==> src/rtl/parking_gate_ctrl.sv <==
// Parking-lot gate controller: edge-detects the entry and exit sensors, queues one request per source,
// and serves requests one at a time through a timed barrier FSM that owns the occupancy count.
module parking_gate_ctrl #(
  parameter int CAPACITY   = 20,
  parameter int CNT_W      = 5,
  parameter int GATE_TICKS = 2000,
  parameter int TICK_W     = 11
) (
  input  logic             clk_slow,
  input  logic             rst_n,
  input  logic             ent_in,
  input  logic             ext_in,
  output logic [CNT_W-1:0] occupancy,
  output logic             full,
  output logic             empty,
  output logic             gate_in,
  output logic             gate_out,
  output logic             reject,
  output logic             busy
);

  typedef enum logic [1:0] {IDLE, OPEN_IN, OPEN_OUT} state_t;

  localparam logic [CNT_W-1:0]  CAP       = CNT_W'(CAPACITY);
  localparam logic [CNT_W-1:0]  ONE       = CNT_W'(1);
  localparam logic [TICK_W-1:0] LAST_TICK = TICK_W'(GATE_TICKS - 1);

  state_t            state_reg;
  logic [TICK_W-1:0] timer_reg;
  logic              ent_prev_reg;
  logic              ext_prev_reg;
  logic              pend_in_reg;
  logic              pend_out_reg;
  logic              rise_in;
  logic              rise_out;

  assign rise_in  = ent_in & ~ent_prev_reg;
  assign rise_out = ext_in & ~ext_prev_reg;

  always_ff @(posedge clk_slow or negedge rst_n) begin
    if (!rst_n) begin
      // History resets high so a sensor held active across reset release is not a new arrival.
      ent_prev_reg <= 1'b1;
      ext_prev_reg <= 1'b1;
      pend_in_reg  <= 1'b0;
      pend_out_reg <= 1'b0;
      state_reg    <= IDLE;
      timer_reg    <= '0;
      occupancy    <= '0;
      full         <= 1'b0;
      empty        <= 1'b1;
      gate_in      <= 1'b0;
      gate_out     <= 1'b0;
      reject       <= 1'b0;
      busy         <= 1'b0;
    end else begin
      ent_prev_reg <= ent_in;
      ext_prev_reg <= ext_in;
      reject       <= 1'b0;

      case (state_reg)
        IDLE: begin
          // Exit first: it frees a space the waiting entry may need.
          if (pend_out_reg && !empty) begin
            state_reg    <= OPEN_OUT;
            timer_reg    <= '0;
            occupancy    <= occupancy - ONE;
            full         <= 1'b0;
            empty        <= (occupancy == ONE);
            pend_out_reg <= 1'b0;
            gate_out     <= 1'b1;
            busy         <= 1'b1;
          end else if (pend_out_reg) begin
            pend_out_reg <= 1'b0;
          end else if (pend_in_reg && !full) begin
            state_reg    <= OPEN_IN;
            timer_reg    <= '0;
            occupancy    <= occupancy + ONE;
            full         <= (occupancy == CAP - ONE);
            empty        <= 1'b0;
            pend_in_reg  <= 1'b0;
            gate_in      <= 1'b1;
            busy         <= 1'b1;
          end else if (pend_in_reg) begin
            reject       <= 1'b1;
            pend_in_reg  <= 1'b0;
          end
        end
        OPEN_IN, OPEN_OUT: begin
          if (timer_reg == LAST_TICK) begin
            state_reg <= IDLE;
            timer_reg <= '0;
            gate_in   <= 1'b0;
            gate_out  <= 1'b0;
            busy      <= 1'b0;
          end else begin
            timer_reg <= timer_reg + TICK_W'(1);
          end
        end
        default: state_reg <= IDLE;
      endcase

      // Placed after the FSM so a same-cycle rise overrides a grant/reject clear.
      if (rise_in)  pend_in_reg  <= 1'b1;
      if (rise_out) pend_out_reg <= 1'b1;
    end
  end

endmodule

==> config.mk <==
export PLATFORM = asap7
export DESIGN_NAME = parking_gate_ctrl
export DESIGN_NICKNAME = d
export VERILOG_FILES = /design/src/rtl/parking_gate_ctrl.sv
export SDC_FILE = /design/constraint.sdc
export NUM_CORES = 1
export LEC_CHECK = 0
export ABC_AREA = 1
export BUFFER_PORTS_ARGS = -buffer_cell BUFx2_ASAP7_75t_R
export CELL_PAD_IN_SITES_DETAIL_PLACEMENT = 1
export CELL_PAD_IN_SITES_GLOBAL_PLACEMENT = 1
export CORE_AREA = 1.2 1.2 8.5 8.7
export CORNER = BC
export DETAILED_ROUTE_END_ITERATION = 16
export DIE_AREA = 0 0 9.7 9.9
export GPL_ROUTABILITY_DRIVEN = 1
export PLACE_DENSITY = 0.83
export SYNTH_ARGS = -nofsm -noshare
export SYNTH_HDL_FRONTEND = slang
export SYNTH_SLANG_ARGS = --single-unit
==> constraint.sdc <==
# times in ps, capacitances in fF
create_clock -name clk_slow -period 200 [get_ports clk_slow]
set_input_delay 20 -clock clk_slow [delete_from_list [all_inputs] [get_ports clk_slow]]
set_output_delay 20 -clock clk_slow [all_outputs]
set_load 5 [all_outputs]
==> asap7_excerpts/config.mk <==
# From asap7/config.mk (excerpt)
# A value set with ?= is a default, which the design's own settings replace.
export DONT_USE_CELLS          = *x1p*_ASAP7* *xp*_ASAP7*
export DONT_USE_CELLS          += SDF* ICG*
export IO_PLACER_H             ?= M4
export IO_PLACER_V             ?= M5
export MIN_ROUTING_LAYER       ?= M2
export MIN_CLK_ROUTING_LAYER   ?= M4
export MAX_ROUTING_LAYER       ?= M7
==> asap7_excerpts/tech.lef <==
# From asap7/lef/asap7_tech_1x_201209.lef (excerpt)
LAYER M2
  TYPE ROUTING ;
  DIRECTION HORIZONTAL ;
  WIDTH 0.018 ;
  PITCH 0.045 0.036 ;
END M2
LAYER M3
  TYPE ROUTING ;
  DIRECTION VERTICAL ;
  PITCH 0.036 ;
  WIDTH 0.018 ;
END M3
LAYER M4
  TYPE ROUTING ;
  DIRECTION HORIZONTAL ;
  PITCH 0.048 ;
  WIDTH 0.024 ;
END M4
LAYER M5
  TYPE ROUTING ;
  DIRECTION VERTICAL ;
  PITCH 0.048 ;
  WIDTH 0.024 ;
END M5
LAYER M6
  TYPE ROUTING ;
  DIRECTION HORIZONTAL ;
  PITCH 0.064 ;
  WIDTH 0.032 ;
END M6
LAYER M7
  TYPE ROUTING ;
  DIRECTION VERTICAL ;
  PITCH 0.064 ;
  WIDTH 0.032 ;
  TYPE ROUTING ;
  DIRECTION VERTICAL ;
END M7
# From asap7/lef/asap7sc7p5t_28_R_1x_220121a.lef (excerpt)
SITE asap7sc7p5t
  CLASS CORE ;
  SIZE 0.054 BY 0.270 ;
END asap7sc7p5t
==> asap7_excerpts/setRC.tcl <==
# From asap7/setRC.tcl (excerpt)
# Resistance in kohm and capacitance in fF, per um of wire. Final timing uses extracted values instead.
set_layer_rc -layer M2 -resistance 4.62311E-02 -capacitance 1.84542E-01
set_layer_rc -layer M3 -resistance 3.63251E-02 -capacitance 1.53955E-01
set_layer_rc -layer M4 -resistance 2.03083E-02 -capacitance 1.89434E-01
set_layer_rc -layer M5 -resistance 1.93005E-02 -capacitance 1.71593E-01
set_layer_rc -layer M6 -resistance 1.18619E-02 -capacitance 1.76146E-01
set_layer_rc -layer M7 -resistance 1.25311E-02 -capacitance 1.47030E-01
set_wire_rc -signal -resistance 3.23151E-02 -capacitance 1.73323E-01
set_wire_rc -clock -resistance 5.13971E-02 -capacitance 1.44549E-01
==> asap7_excerpts/cells.lib <==
/* Parts of the Liberty data used for synthesis and timing (excerpt, values as in the source). It
   holds, for a selection of cell families, the type with the most instances after synthesis (run
   1). Some cells of the worst setup path after layout (run 1) are included. Delay tables are given
   for some arcs of that path. Units and nominal conditions, the same in each file, are given once.
   Everything else is left out. */
/* asap7/lib/NLDM/asap7sc7p5t_INVBUF_RVT_FF_nldm_220122.lib.gz */
library (asap7sc7p5t_INVBUF_RVT_FF_nldm_211120) {
  delay_model : table_lookup;
  capacitive_load_unit (1,ff);
  leakage_power_unit : "1pW";
  time_unit : "1ps";
  voltage_unit : "1V";
  nom_temperature : 0;
  nom_voltage : 0.77;
  operating_conditions (PVT_0P77V_0C) {
    process : 1;
    temperature : 0;
    voltage : 0.77;
  }
  lu_table_template (delay_template_7x7_x1) {
    variable_1 : input_net_transition;
    variable_2 : total_output_net_capacitance;
  }
  cell (BUFx3_ASAP7_75t_R) {
    area : 0.08748;
    pin (Y) {
      direction : output;
      function : "A";
      timing () {
        related_pin : "A";
        timing_sense : positive_unate;
        timing_type : combinational;
        cell_fall (delay_template_7x7_x1) {
          index_1 ("5, 10, 20, 40, 80, 160, 320");
          index_2 ("1.44, 2.88, 5.76, 11.52, 23.04, 46.08, 92.16");
          values ( \
            "12.1753, 13.7857, 16.5021, 21.2998, 30.376, 48.2728, 83.9723", \
            "13.7892, 15.4008, 18.1104, 22.91, 31.9999, 49.9048, 85.5989", \
            "16.8735, 18.4813, 21.196, 26.0084, 35.091, 52.977, 88.6855", \
            "21.4569, 23.1935, 26.0286, 30.9357, 40.0614, 57.9568, 93.6266", \
            "27.9178, 29.7985, 32.795, 37.8172, 47.0131, 64.9496, 100.498", \
            "36.7644, 38.8452, 42.1467, 47.4446, 56.6964, 74.5096, 110.114", \
            "49.6091, 51.953, 55.6697, 61.3955, 71.0156, 88.8578, 124.479" \
          );
        }
      }
    }
    pin (A) {
      direction : input;
      capacitance : 0.693513;
      rise_capacitance : 0.693366;
      fall_capacitance : 0.693513;
    }
  }
  cell (INVx1_ASAP7_75t_R) {
    area : 0.04374;
    leakage_power () {
      value : 32.6162;
    }
    pin (Y) {
      direction : output;
      function : "!A";
    }
    pin (A) {
      direction : input;
      capacitance : 0.683716;
      rise_capacitance : 0.683678;
      fall_capacitance : 0.683716;
    }
  }
}
/* asap7/lib/NLDM/asap7sc7p5t_SIMPLE_RVT_FF_nldm_211120.lib.gz */
library (asap7sc7p5t_SIMPLE_RVT_FF_nldm_250407) {
  lu_table_template (delay_template_7x7) {
    variable_1 : input_net_transition;
    variable_2 : total_output_net_capacitance;
  }
  cell (NAND2x1_ASAP7_75t_R) {
    area : 0.08748;
    cell_leakage_power : 73.0228;
    leakage_power () {
      value : 73.0228;
    }
    pin (Y) {
      direction : output;
      function : "(!A) + (!B)";
      timing () {
        related_pin : "A";
        timing_sense : negative_unate;
        timing_type : combinational;
        cell_rise (delay_template_7x7) {
          index_1 ("5, 10, 20, 40, 80, 160, 320");
          index_2 ("0.72, 1.44, 2.88, 5.76, 11.52, 23.04, 46.08");
          values ( \
            "7.75494, 9.7572, 13.6493, 21.2951, 36.4812, 66.7706, 127.311", \
            "9.39398, 11.4082, 15.3268, 23.0008, 38.2052, 68.507, 129.047", \
            "12.2943, 14.6909, 18.764, 26.4519, 41.6977, 72.0438, 132.584", \
            "16.4925, 19.5726, 24.8797, 33.49, 48.736, 79.0879, 139.679", \
            "22.6271, 26.6672, 33.6571, 44.9163, 62.784, 93.2773, 153.858", \
            "31.9254, 37.2873, 46.4897, 61.2265, 84.8613, 121.191, 182.38", \
            "47.13, 54.009, 65.6682, 85.2453, 116.418, 164.373, 238.201" \
          );
        }
      }
    }
    pin (A) {
      direction : input;
      capacitance : 1.07898;
      rise_capacitance : 1.07898;
      fall_capacitance : 1.04531;
    }
    pin (B) {
      direction : input;
      capacitance : 1.08055;
      rise_capacitance : 1.07894;
      fall_capacitance : 1.08055;
    }
  }
  cell (NOR2x1_ASAP7_75t_R) {
    area : 0.08748;
    cell_leakage_power : 45.8729;
    leakage_power () {
      value : 45.8729;
    }
    pin (Y) {
      direction : output;
      function : "(!A * !B)";
    }
    pin (A) {
      direction : input;
      capacitance : 1.08944;
      rise_capacitance : 1.05275;
      fall_capacitance : 1.08944;
    }
    pin (B) {
      direction : input;
      capacitance : 1.10419;
      rise_capacitance : 1.10419;
      fall_capacitance : 1.10223;
    }
  }
}
/* asap7/lib/NLDM/asap7sc7p5t_SEQ_RVT_FF_nldm_220123.lib */
library (asap7sc7p5t_SEQ_RVT_FF_nldm_220123) {
  cell (DFFASRHQNx1_ASAP7_75t_R) {
    area : 0.37908;
    leakage_power () {
      value : 190.671;
    }
    pin (QN) {
      direction : output;
      function : "IQN";
    }
    pin (CLK) {
      direction : input;
      capacitance : 0.503152;
      rise_capacitance : 0.503152;
      fall_capacitance : 0.502958;
    }
    pin (D) {
      direction : input;
      capacitance : 0.623429;
      rise_capacitance : 0.623429;
      fall_capacitance : 0.620511;
    }
    pin (RESETN) {
      direction : input;
      capacitance : 0.802909;
      rise_capacitance : 0.802909;
      fall_capacitance : 0.800303;
    }
    pin (SETN) {
      direction : input;
      capacitance : 1.16446;
      rise_capacitance : 1.16211;
      fall_capacitance : 1.16446;
    }
    ff (IQN,IQNN) {
      clear : "!SETN";
      clocked_on : "CLK";
      next_state : "!D";
      preset : "!RESETN";
    }
  }
}
# The excerpt's cells in the synthesized netlist (run 1)
[synth_cell_usage]
columns = ["cell", "count", "area_um2"]
rows = [
  ["DFFASRHQNx1", 28, 10.614],
  ["INVx1", 26, 1.137],
  ["NAND2x1", 20, 1.750],
  ["NOR2x1", 20, 1.750],
  ["types not in the excerpt (24)", 77, 9.156],
  ["all cells", 171, 24.407],
]

# Worst setup path after layout (run 1), arc by arc
# Extracted parasitics: loads include the wires, and delays are computed at the effective capacitance, not at the whole load.
[layout_path_start]
kind = "register -> register"
launch_clock_arrival_ps = 37.7
[layout_path_arcs]
columns = ["cell", "arc", "edge_in_out", "input_wire_delay_ps", "input_slew_ps", "fanout", "load_cap_fF", "cell_delay_ps"]
rows = [
  ["DFFASRHQNx1", "CLK->QN", "rise->fall", 0.0, 34.1, 4, 5.43, 62.4],
  ["INVx3", "A->Y", "fall->rise", 0.3, 40.4, 4, 5.88, 17.5],
  ["NAND2x2", "B->Y", "rise->fall", 0.4, 21.9, 4, 4.42, 12.3],
  ["NAND2x1", "A->Y", "fall->rise", 0.2, 17.9, 2, 2.40, 16.6],
  ["OAI21x1", "A2->Y", "rise->fall", 0.1, 20.9, 2, 1.55, 10.5],
  ["BUFx3", "A->Y", "fall->fall", 0.1, 13.3, 13, 13.10, 23.8],
  ["OA21x2", "A1->Y", "fall->fall", 2.7, 28.1, 1, 2.32, 23.1],
  ["NOR2x2", "A->Y", "fall->rise", 0.3, 10.9, 1, 0.66, 7.1],
]
[layout_capture]
arrival_ps = 215.2
required_ps = 225.5
path_slack_ps = 10.3

==> results of run 1 <==
==> routing by layer <==
layer	global-route usage [%]	vias to the layer above	wire, µm
M7	0	-	0
M2	11.6	849	158
M4	1.32	10	17
M3	12.1	39	219
M5	1.05	0	6
M1	-	603	-
M6	0	0	0
==> cells in the mapped netlist, types with 2 or more instances <==
library cell	count	area, µm²
AND2x2	5	0.437
NOR2x2	6	0.875
INVx1	26	1.14
AO21x1	8	0.700
INVx3	3	0.219
XOR2x1	2	0.350
AOI22x1	2	0.292
AO22x1	3	0.394
NAND2x2	2	0.292
OAI21x1	11	1.28
NOR2x1	20	1.75
DFFASRHQNx1	28	10.6
AOI21x1	6	0.700
NAND3x1	6	0.962
OA21x2	4	0.408
AND3x1	3	0.262
NOR3x1	2	0.321
XOR2x2	5	0.802
NAND2x1	20	1.75
==> worst reg2reg max path, stage by stage (launching register included) <==
cell and delay, ps:
DFFASRHQNx1 62, INVx3 18, NAND2x2 13, NAND2x1 17
OAI21x1 11, BUFx3 24, OA21x2 26, NOR2x2 7
==> power by group <==
part	internal (mW)	switching, mW	leakage [nW]
Clock	0.0433	0.0638	0.283
Combinational	0.238	0.391	10.2
Sequential	0.255	0.0740	3.10
==> cells in the final DEF, fill, tap and decap left out <==
| cell type | synthesis | layout |
|---|---|---|
| DFFASRHQNx1 | 28 | 28 |
| TIEHIx1 | 1 | 28 |
| INVx1 | 26 | 26 |
| BUFx2 | 1 | 22 |
| NOR2x1 | 20 | 20 |
| NAND2x1 | 20 | 20 |
| OAI21x1 | 11 | 11 |
| AO21x1 | 8 | 8 |
| NAND3x1 | 6 | 6 |
| AOI21x1 | 6 | 6 |
| NOR2x2 | 6 | 6 |
| AND2x2 | 5 | 5 |
| XOR2x2 | 5 | 5 |
| OA21x2 | 4 | 4 |
| AND3x1 | 3 | 3 |
| INVx3 | 3 | 3 |
| AO22x1 | 3 | 3 |
| BUFx3 | 0 | 3 |
| NAND2x2 | 2 | 2 |
| XOR2x1 | 2 | 2 |
| NOR3x1 | 2 | 2 |
| AOI22x1 | 2 | 2 |
| INVx2 | 1 | 1 |
| AND2x4 | 1 | 1 |
| OR2x2 | 1 | 1 |
| INVx4 | 1 | 1 |
| OR4x1 | 1 | 1 |
| OR5x1 | 1 | 1 |
| BUFx8 | 0 | 1 |
==> final cells by class <==
cell class / instances / area [µm²] / area share [%]
repair buffers: 22 / 1.65 / 5.68
clock buffers: 4 / 0.394 / 1.36
well taps: 54 / 1.57 / 5.43
inverters: 31 / 1.50 / 5.18
flip-flops and latches: 28 / 10.6 / 36.6
tie cells: 28 / 1.22 / 4.23
multi-input cells: 109 / 12.0 / 41.5
==> cell families after synthesis <==
| kind of cell | after synthesis | synth area share [%] |
|---|---|---|
| flip-flops | 28 | 43.5 |
| AND/OR/NAND/NOR | 68 | 29.1 |
| buffers and inverters | 33 | 7.05 |
| AO/OA/AOI/OAI | 34 | 15.5 |
| XOR/XNOR | 7 | 4.72 |
| other | 1 | 0.179 |
==> path summary, 6_finish.rpt <==
| path | startpoint | to | slack (ps) | cells past startpoint |
|---|---|---|---|---|
| max | pend_out_reg$_DFFE_PN0P_ | timer_reg[3]$_DFFE_PN0P_ | 10 | 7 |
| min | ext_in | ext_prev_reg$_DFF_PN1_ | 3 | 3 |
| max reg2reg | pend_out_reg$_DFFE_PN0P_ | timer_reg[3]$_DFFE_PN0P_ | 10 | 7 |
| min reg2reg | busy$_DFFE_PN0P_ | busy$_DFFE_PN0P_ | 39 | 1 |
| max in group asynchronous | rst_n | empty$_DFFE_PN1P_ | 152 | 2 |
| min in group asynchronous | rst_n | timer_reg[1]$_DFFE_PN0P_ | 3 | 2 |
==> metrics, run 1 <==
max-cap violations 0; clk root buf BUFx2; max FFs per register 11; Syn-to-layout area delta 18.8%; Critical Path AT 215 ps; DP Area 28.2 µm²; worst slack, placed 16.3 ps; status finished clean; detailed-route via count 1,501; largest net degree at the start of global routing 29; CTS buffer count 3; Design Area, Final 29.0 µm²; final hold violations 0; Wirelength per Cell 1.45 µm; critical path's top delay family flip-flops; Clock Skew 3.63 ps; GPL Wtd Cong 0.517; Mapped Area 24.4 µm²; Synth cell types 28; Die Footprint 96.0 µm²; FF+latch count, synth 28; Pre-Repair DR Iteration Count 4; Via density 5.44; VDD IR-drop max 0.00890 V; Pwr Density 36,700 nW/µm²; initial core utilization 46.3%; First DRT Iteration DRCs 12; Synth Warn # 1; sequential area share after synthesis 43.5%; DP Wirelength 317 µm; Critical-path top delay cell DFFASRHQNx1; Synth Flop Type DFFASRHQNx1; Worst Max-Slew Pin Slew 94.4 ps; CTS H-tree lvls 1; wire length of the first global-routing pass 697 µm; CTS tree done; Die X 9.70 µm; min Tclk post-route 190 ps; Post-Synthesis Cells 171; Hold WS 2.60 ps; Hold Path Class in -> reg; period utilization 94.8%; GRT Util Overall 5.41%; share of layout cells above drive strength 1 24.8%; FMAX 5.27 GHz; Core Area 52.8 µm²; Clock transition at path regs 34 ps; Final setup viols 0; WP buf/inv 2; hold buffers post-CTS 5; Lkg Pwr 13.6 nW; Critical Path Sink Type flop; RSZ-0062 raised after global routing false; clock sinks 28; Fillers 395; # diodes 0; Post-CTS Setup Bufs 0; Overall Power 1.06 mW; Detailed Route WL 400 µm; CP cell instances INVx3 > NAND2x2 > NAND2x1 > OAI21x1 > BUFx3 > OA21x2 > NOR2x2; Final Util 54.9%; CTS Buffer Depth 2; post-route ant nets 0; placed cell count 267; Final Slew Violations 0; CP max FO 13; IO Port Bufs 14; Post-Layout Cell Count 276; worst skew pair latency 38 ps; total gr overflow 0; I/O Pins 15; post-CTS sizing 0; nets 227; vias in the first global route 1,508; CP startpoint kind flop; CP peak stage delay 62 ps; Critical Path RT 226 ps; # DRC 0; Die Ht 9.90 µm; async set-reset flop share out of synthesis 100%; Site Rows 27; setup tns final 0 ps; Avg Inst Size Synth 0.143 µm²; final worst-path setup slack 10.3 ps; worst setup path category reg -> reg; Max-slew headroom 70.5%
(Power assumes the default switching activity.)
==> inputs of run 2 (changes only) <==
--- a/config.mk
+++ b/config.mk
@@ -9,10 +9,10 @@
 export BUFFER_PORTS_ARGS = -buffer_cell BUFx2_ASAP7_75t_R
 export CELL_PAD_IN_SITES_DETAIL_PLACEMENT = 1
 export CELL_PAD_IN_SITES_GLOBAL_PLACEMENT = 1
-export CORE_AREA = 1.2 1.2 8.5 8.7
+export CORE_AREA = 1 1 8.3 8.5
 export CORNER = BC
 export DETAILED_ROUTE_END_ITERATION = 16
-export DIE_AREA = 0 0 9.7 9.9
+export DIE_AREA = 0 0 9.3 9.5
 export GPL_ROUTABILITY_DRIVEN = 1
 export PLACE_DENSITY = 0.83
 export SYNTH_ARGS = -nofsm -noshare
==> metrics, run 2 (same netlist as run 1, synthesis figures left out) <==
Clock power frac 10.0% (about the same); GPL Wtd Cong 0.531 (+2.8%); First DRT Iteration DRCs 30 (+18); final hold violations 0 (unchanged); total gr overflow 0 (unchanged); commonest non-fill, non-tap cells in the layout 28 x DFFASRHQNx1, 28 x TIEHIx1, 26 x INVx1; wire length of the first global-routing pass 715 µm (+2.6%); CTS buffer count 3 (unchanged); IO Port Bufs 14 (unchanged); Post-CTS Setup Bufs 0 (unchanged); Lkg Pwr 13.6 nW (unchanged); CTS Buffer Depth 2 (unchanged); Wirelength per Cell 1.49 µm (+3.0%); worst setup path category reg -> reg; CP startpoint kind flop; switching part of the total power 49.8% (+0.088 points); hold buffers post-CTS 5 (unchanged); most used cell, CP INVx3; Syn-to-layout area delta 18.8% (unchanged); largest net degree at the start of global routing 29 (unchanged); final worst-path setup slack 12.0 ps (+1.65 ps); Critical Path Sink Type flop; CP cell instances INVx3 > NAND2x2 > AOI21x1 > INVx3 > NOR2x1 > XOR2x1; DP Wirelength 326 µm (+2.9%); CP peak stage delay 61 ps (about the same); max FFs per register 11 (unchanged); vias in the first global route 1,571 (+4.2%); CTS H-tree lvls 1 (unchanged); Site Rows 27 (unchanged); Die Ht 9.50 µm (-4.0%); clk root buf BUFx2; share of layout cells above drive strength 1 24.8% (unchanged); Core Area 52.8 µm² (unchanged); CP max FO 10 (-3); Pre-Repair DR Iteration Count 3 (-1); post-route ant nets 0 (unchanged); nets 227 (unchanged); Critical Path RT 225 ps (about the same); min Tclk post-route 188 ps (-1.65 ps); Via density 5.50 (+1.2%); max-cap violations 0 (unchanged); Die X 9.30 µm (-4.1%); Final Slew Violations 0 (unchanged); Final setup viols 0 (unchanged); VDD IR-drop max 0.00806 V (-9.5%); DR WL M4 20 µm (+18%); RSZ-0062 raised after global routing false; period utilization 94.0% (-0.82 points); FMAX 5.32 GHz (+0.88%); Max-slew headroom 70.5% (about the same); Detailed Route WL 412 µm (+3.0%); worst skew pair latency 38 ps (about the same); setup tns final 0 ps (unchanged); post-CTS sizing 0 (unchanged); Hold Path Class in -> async; Pwr Density 36,800 nW/µm² (+0.19%); net switching power 0.531 mW (+0.37%); initial core utilization 46.3% (unchanged); Overall Power 1.07 mW (+0.19%); detailed-route via count 1,519 (+1.2%); combinational share of power 59.2% (about the same); Critical-path top delay cell DFFASRHQNx1; clock sinks 28 (unchanged); DR WL M3 219 µm (unchanged); Worst Max-Slew Pin Slew 94.5 ps (+0.139 ps); sequential share of power 30.8% (about the same); WL M2 157 µm (-0.63%); I/O Pins 15 (unchanged); status finished clean; Clock transition at path regs 33 ps (about the same); Die Footprint 88.4 µm² (-8.0%); # DRC 0 (unchanged); Critical Path AT 213 ps (-2 ps); internal power 0.536 mW (about the same); Clock Skew 3.85 ps (+0.216 ps); worst slack, placed 17.5 ps (+1.26 ps); GRT Util Overall 6.34% (+0.93 points); # diodes 0 (unchanged); CTS tree done
==> run 2: path summary, 6_finish.rpt <==
check / from / to / slack (ps) / cells after the start
max: pend_out_reg$_DFFE_PN0P_ / occupancy[3]$_DFFE_PN0P_ / 12 / 6
max reg2reg: pend_out_reg$_DFFE_PN0P_ / occupancy[3]$_DFFE_PN0P_ / 12 / 6
min: rst_n / timer_reg[2]$_DFFE_PN0P_ / 3 / 2
min reg2reg: busy$_DFFE_PN0P_ / busy$_DFFE_PN0P_ / 39 / 1
max in group asynchronous: rst_n / empty$_DFFE_PN1P_ / 153 / 2
min in group clk_slow: ent_in / ent_prev_reg$_DFF_PN1_ / 3 / 3
==> run 2: layout make-up <==
class	count	area (µm²)
Tap cell	54	1.57
Clock buffer	4	0.394
Tie cell	28	1.22
Inverter	31	1.50
Timing Repair Buffer	22	1.65
Sequential cell	28	10.6
Fill cell	389	23.8
Multi-Input combinational cell	109	12.0
==> run 2: per-layer routing <==
metal	share of wire (%)	vias up	track usage (%)
M1	-	603	-
M2	38	854	13.3
M3	53	49	13.6
M4	4.9	13	1.65
M5	3.6	0	2.26
M6	0	0	0
M7	0	-	0
==> run 2: power by group through the flow <==
stage                     logic (mW)  registers, mW  clock network, mW
final                          0.632          0.328              0.106
after global routing           0.661          0.334              0.114
after CTS                      0.638          0.329              0.109
after detailed placement       0.634          0.335                  0
after global placement         0.626          0.334                  0
after floorplan                0.563          0.319                  0
==> run 2: per-stage QoR <==
step	std cells	hold slack (ps)	instance area (µm²)	utilization [%]
final	276	3.17	29.0	54.9
after global routing	276	0.857	29.0	54.9
after CTS	276	1.50	29.0	54.9
after detailed placement	267	22.2	28.2	53.5
after global placement	267	22.1	28.2	53.5
after floorplan	198	-5.79	25.6	-
==> run 2: worst max-delay path, delay by kind of cell, from the launching register on <==
| family | cells | cell delay (ps) |
|---|---|---|
| xor+xnor | 1 | 16 |
| simple gates | 2 | 26 |
| compound gates | 1 | 37 |
| buf+inv | 2 | 33 |
| flops | 1 | 61 |
==> inputs of run 3 (changes only) <==
==> constraint.sdc (replaced) <==
# times in ps, capacitances in fF
create_clock -name clk_slow -period 200 [get_ports clk_slow]
set_input_delay 40 -clock clk_slow [delete_from_list [all_inputs] [get_ports clk_slow]]
set_output_delay 40 -clock clk_slow [all_outputs]
set_load 5 [all_outputs]
==> metrics, run 3 (same netlist as run 1, synthesis figures left out) <==
DP Area 28.2 µm² (unchanged); nets 224 (-1.3%); Die Footprint 88.4 µm² (unchanged); Hold WS 10.4 ps (+7.18 ps); FMAX 5.31 GHz (-0.17%); commonest non-fill, non-tap cells in the layout 28 x DFFASRHQNx1, 28 x TIEHIx1, 26 x INVx1; routing usage on M4 1.65% (unchanged); placed cell count 267 (unchanged); Critical Path RT 226 ps (about the same); detailed-route via count 1,524 (+0.33%); Via density 5.58 (+1.4%); Die X 9.30 µm (unchanged); most used routing layer M2; Pre-Repair DR Iteration Count 3 (unchanged); wire length of the first global-routing pass 713 µm (-0.28%); post-route ant nets 0 (unchanged); worst slack, placed 17.5 ps (unchanged); critical path's top delay family flip-flops; # diodes 0 (unchanged); worst setup path category reg -> reg; Critical-path top delay cell DFFASRHQNx1; largest net degree at the start of global routing 29 (unchanged); Wirelength per Cell 1.51 µm (+0.85%); M2 Track Usage GR 13.5% (+0.21 points); RSZ-0062 raised after global routing false; Final Slew Violations 0 (unchanged); final worst-path setup slack 11.6 ps (-0.323 ps); max-cap violations 0 (unchanged); CTS tree done; Final setup viols 0 (unchanged); initial core utilization 46.3% (unchanged); period utilization 94.2% (+0.16 points); Lkg Pwr 13.5 nW (-0.96%); Site Rows 27 (unchanged); GR Util M3 13.3% (-0.25 points); # DRC 0 (unchanged); CP cell instances INVx3 > NAND2x2 > AOI21x1 > INVx3 > NOR2x1 > XOR2x1; CTS Buffer Depth 2 (unchanged); vias in the first global route 1,540 (-2.0%); CP peak stage delay 62 ps (about the same); WP buf/inv 2 (unchanged); share of layout cells above drive strength 1 23.7% (-1.0 points); Detailed Route WL 411 µm (-0.24%); Final Util 54.5% (-0.41 points); Post-Layout Cell Count 273 (-1.1%); I/O Pins 15 (unchanged); CTS H-tree lvls 1 (unchanged); Max-slew headroom 70.4% (-0.11 points); Core Area 52.8 µm² (unchanged); setup tns final 0 ps (unchanged); status finished clean; Clock transition at path regs 33 ps (about the same); Worst Max-Slew Pin Slew 94.9 ps (+0.350 ps); final hold violations 0 (unchanged); VDD IR-drop max 0.00805 V (about the same); total gr overflow 0 (unchanged); CP max FO 10 (unchanged); Critical Path Sink Type flop; Clock Skew 4.17 ps (+0.322 ps); Post-CTS Setup Bufs 0 (unchanged); Pwr Density 37,000 nW/µm² (+0.66%); GRT Util Overall 6.33% (-0.016 points); Syn-to-layout area delta 17.9%; DP Wirelength 326 µm (unchanged); Hold Path Class in -> reg; Overall Power 1.07 mW (about the same); clock sinks 28 (unchanged); clk root buf BUFx2; max FFs per register 11 (unchanged); Die Ht 9.50 µm (unchanged); IO Port Bufs 14 (unchanged); CP startpoint kind flop; GPL Wtd Cong 0.531 (unchanged); worst skew pair latency 39 ps (about the same); Critical Path AT 214 ps (about the same); First DRT Iteration DRCs 28 (-6.7%); most used cell, CP INVx3; post-CTS sizing 0 (unchanged); Design Area, Final 28.8 µm² (-0.75%); min Tclk post-route 188 ps (+0.323 ps); CTS buffer count 3 (unchanged)
## run 3: repair_timing
item                                    in CTS  in global routing
endpoints found under the hold margin        2                  0
endpoints found under the setup margin       0                  0
hold buffers                                 2                  0
## run 3: layer usage
layer	share of wire (%)	vias up	wire [µm]
M1	-	597	-
M2	39	865	160
M3	53	49	217
M4	4.6	13	19
M5	3.6	0	15
M6	0	0	0
M7	0	-	0
## run 3: where the power goes
group	switching, mW	internal [mW]
registers	0.0738	0.255
logic	0.393	0.237
clock network	0.0634	0.0433
## run 3: area by class of cell
class | count | area, µm²
sequential | 28 | 10.6
timing repair buffer | 19 | 1.43
multi-input combinational | 109 | 12.0
tie | 28 | 1.22
fill | 388 | 24.0
clock buffer | 4 | 0.394
tap | 54 | 1.57
inverter | 31 | 1.50
## run 3: worst paths after layout
check	start	endpoint	slack, ps	depth (start not counted)
max	pend_out_reg$_DFFE_PN0P_	occupancy[3]$_DFFE_PN0P_	12	6
min	ent_in	ent_prev_reg$_DFF_PN1_	10	2
max reg2reg	pend_out_reg$_DFFE_PN0P_	occupancy[3]$_DFFE_PN0P_	12	6
min reg2reg	busy$_DFFE_PN0P_	busy$_DFFE_PN0P_	39	1
max in group asynchronous	rst_n	empty$_DFFE_PN1P_	144	1
min in group asynchronous	rst_n	timer_reg[2]$_DFFE_PN0P_	12	1
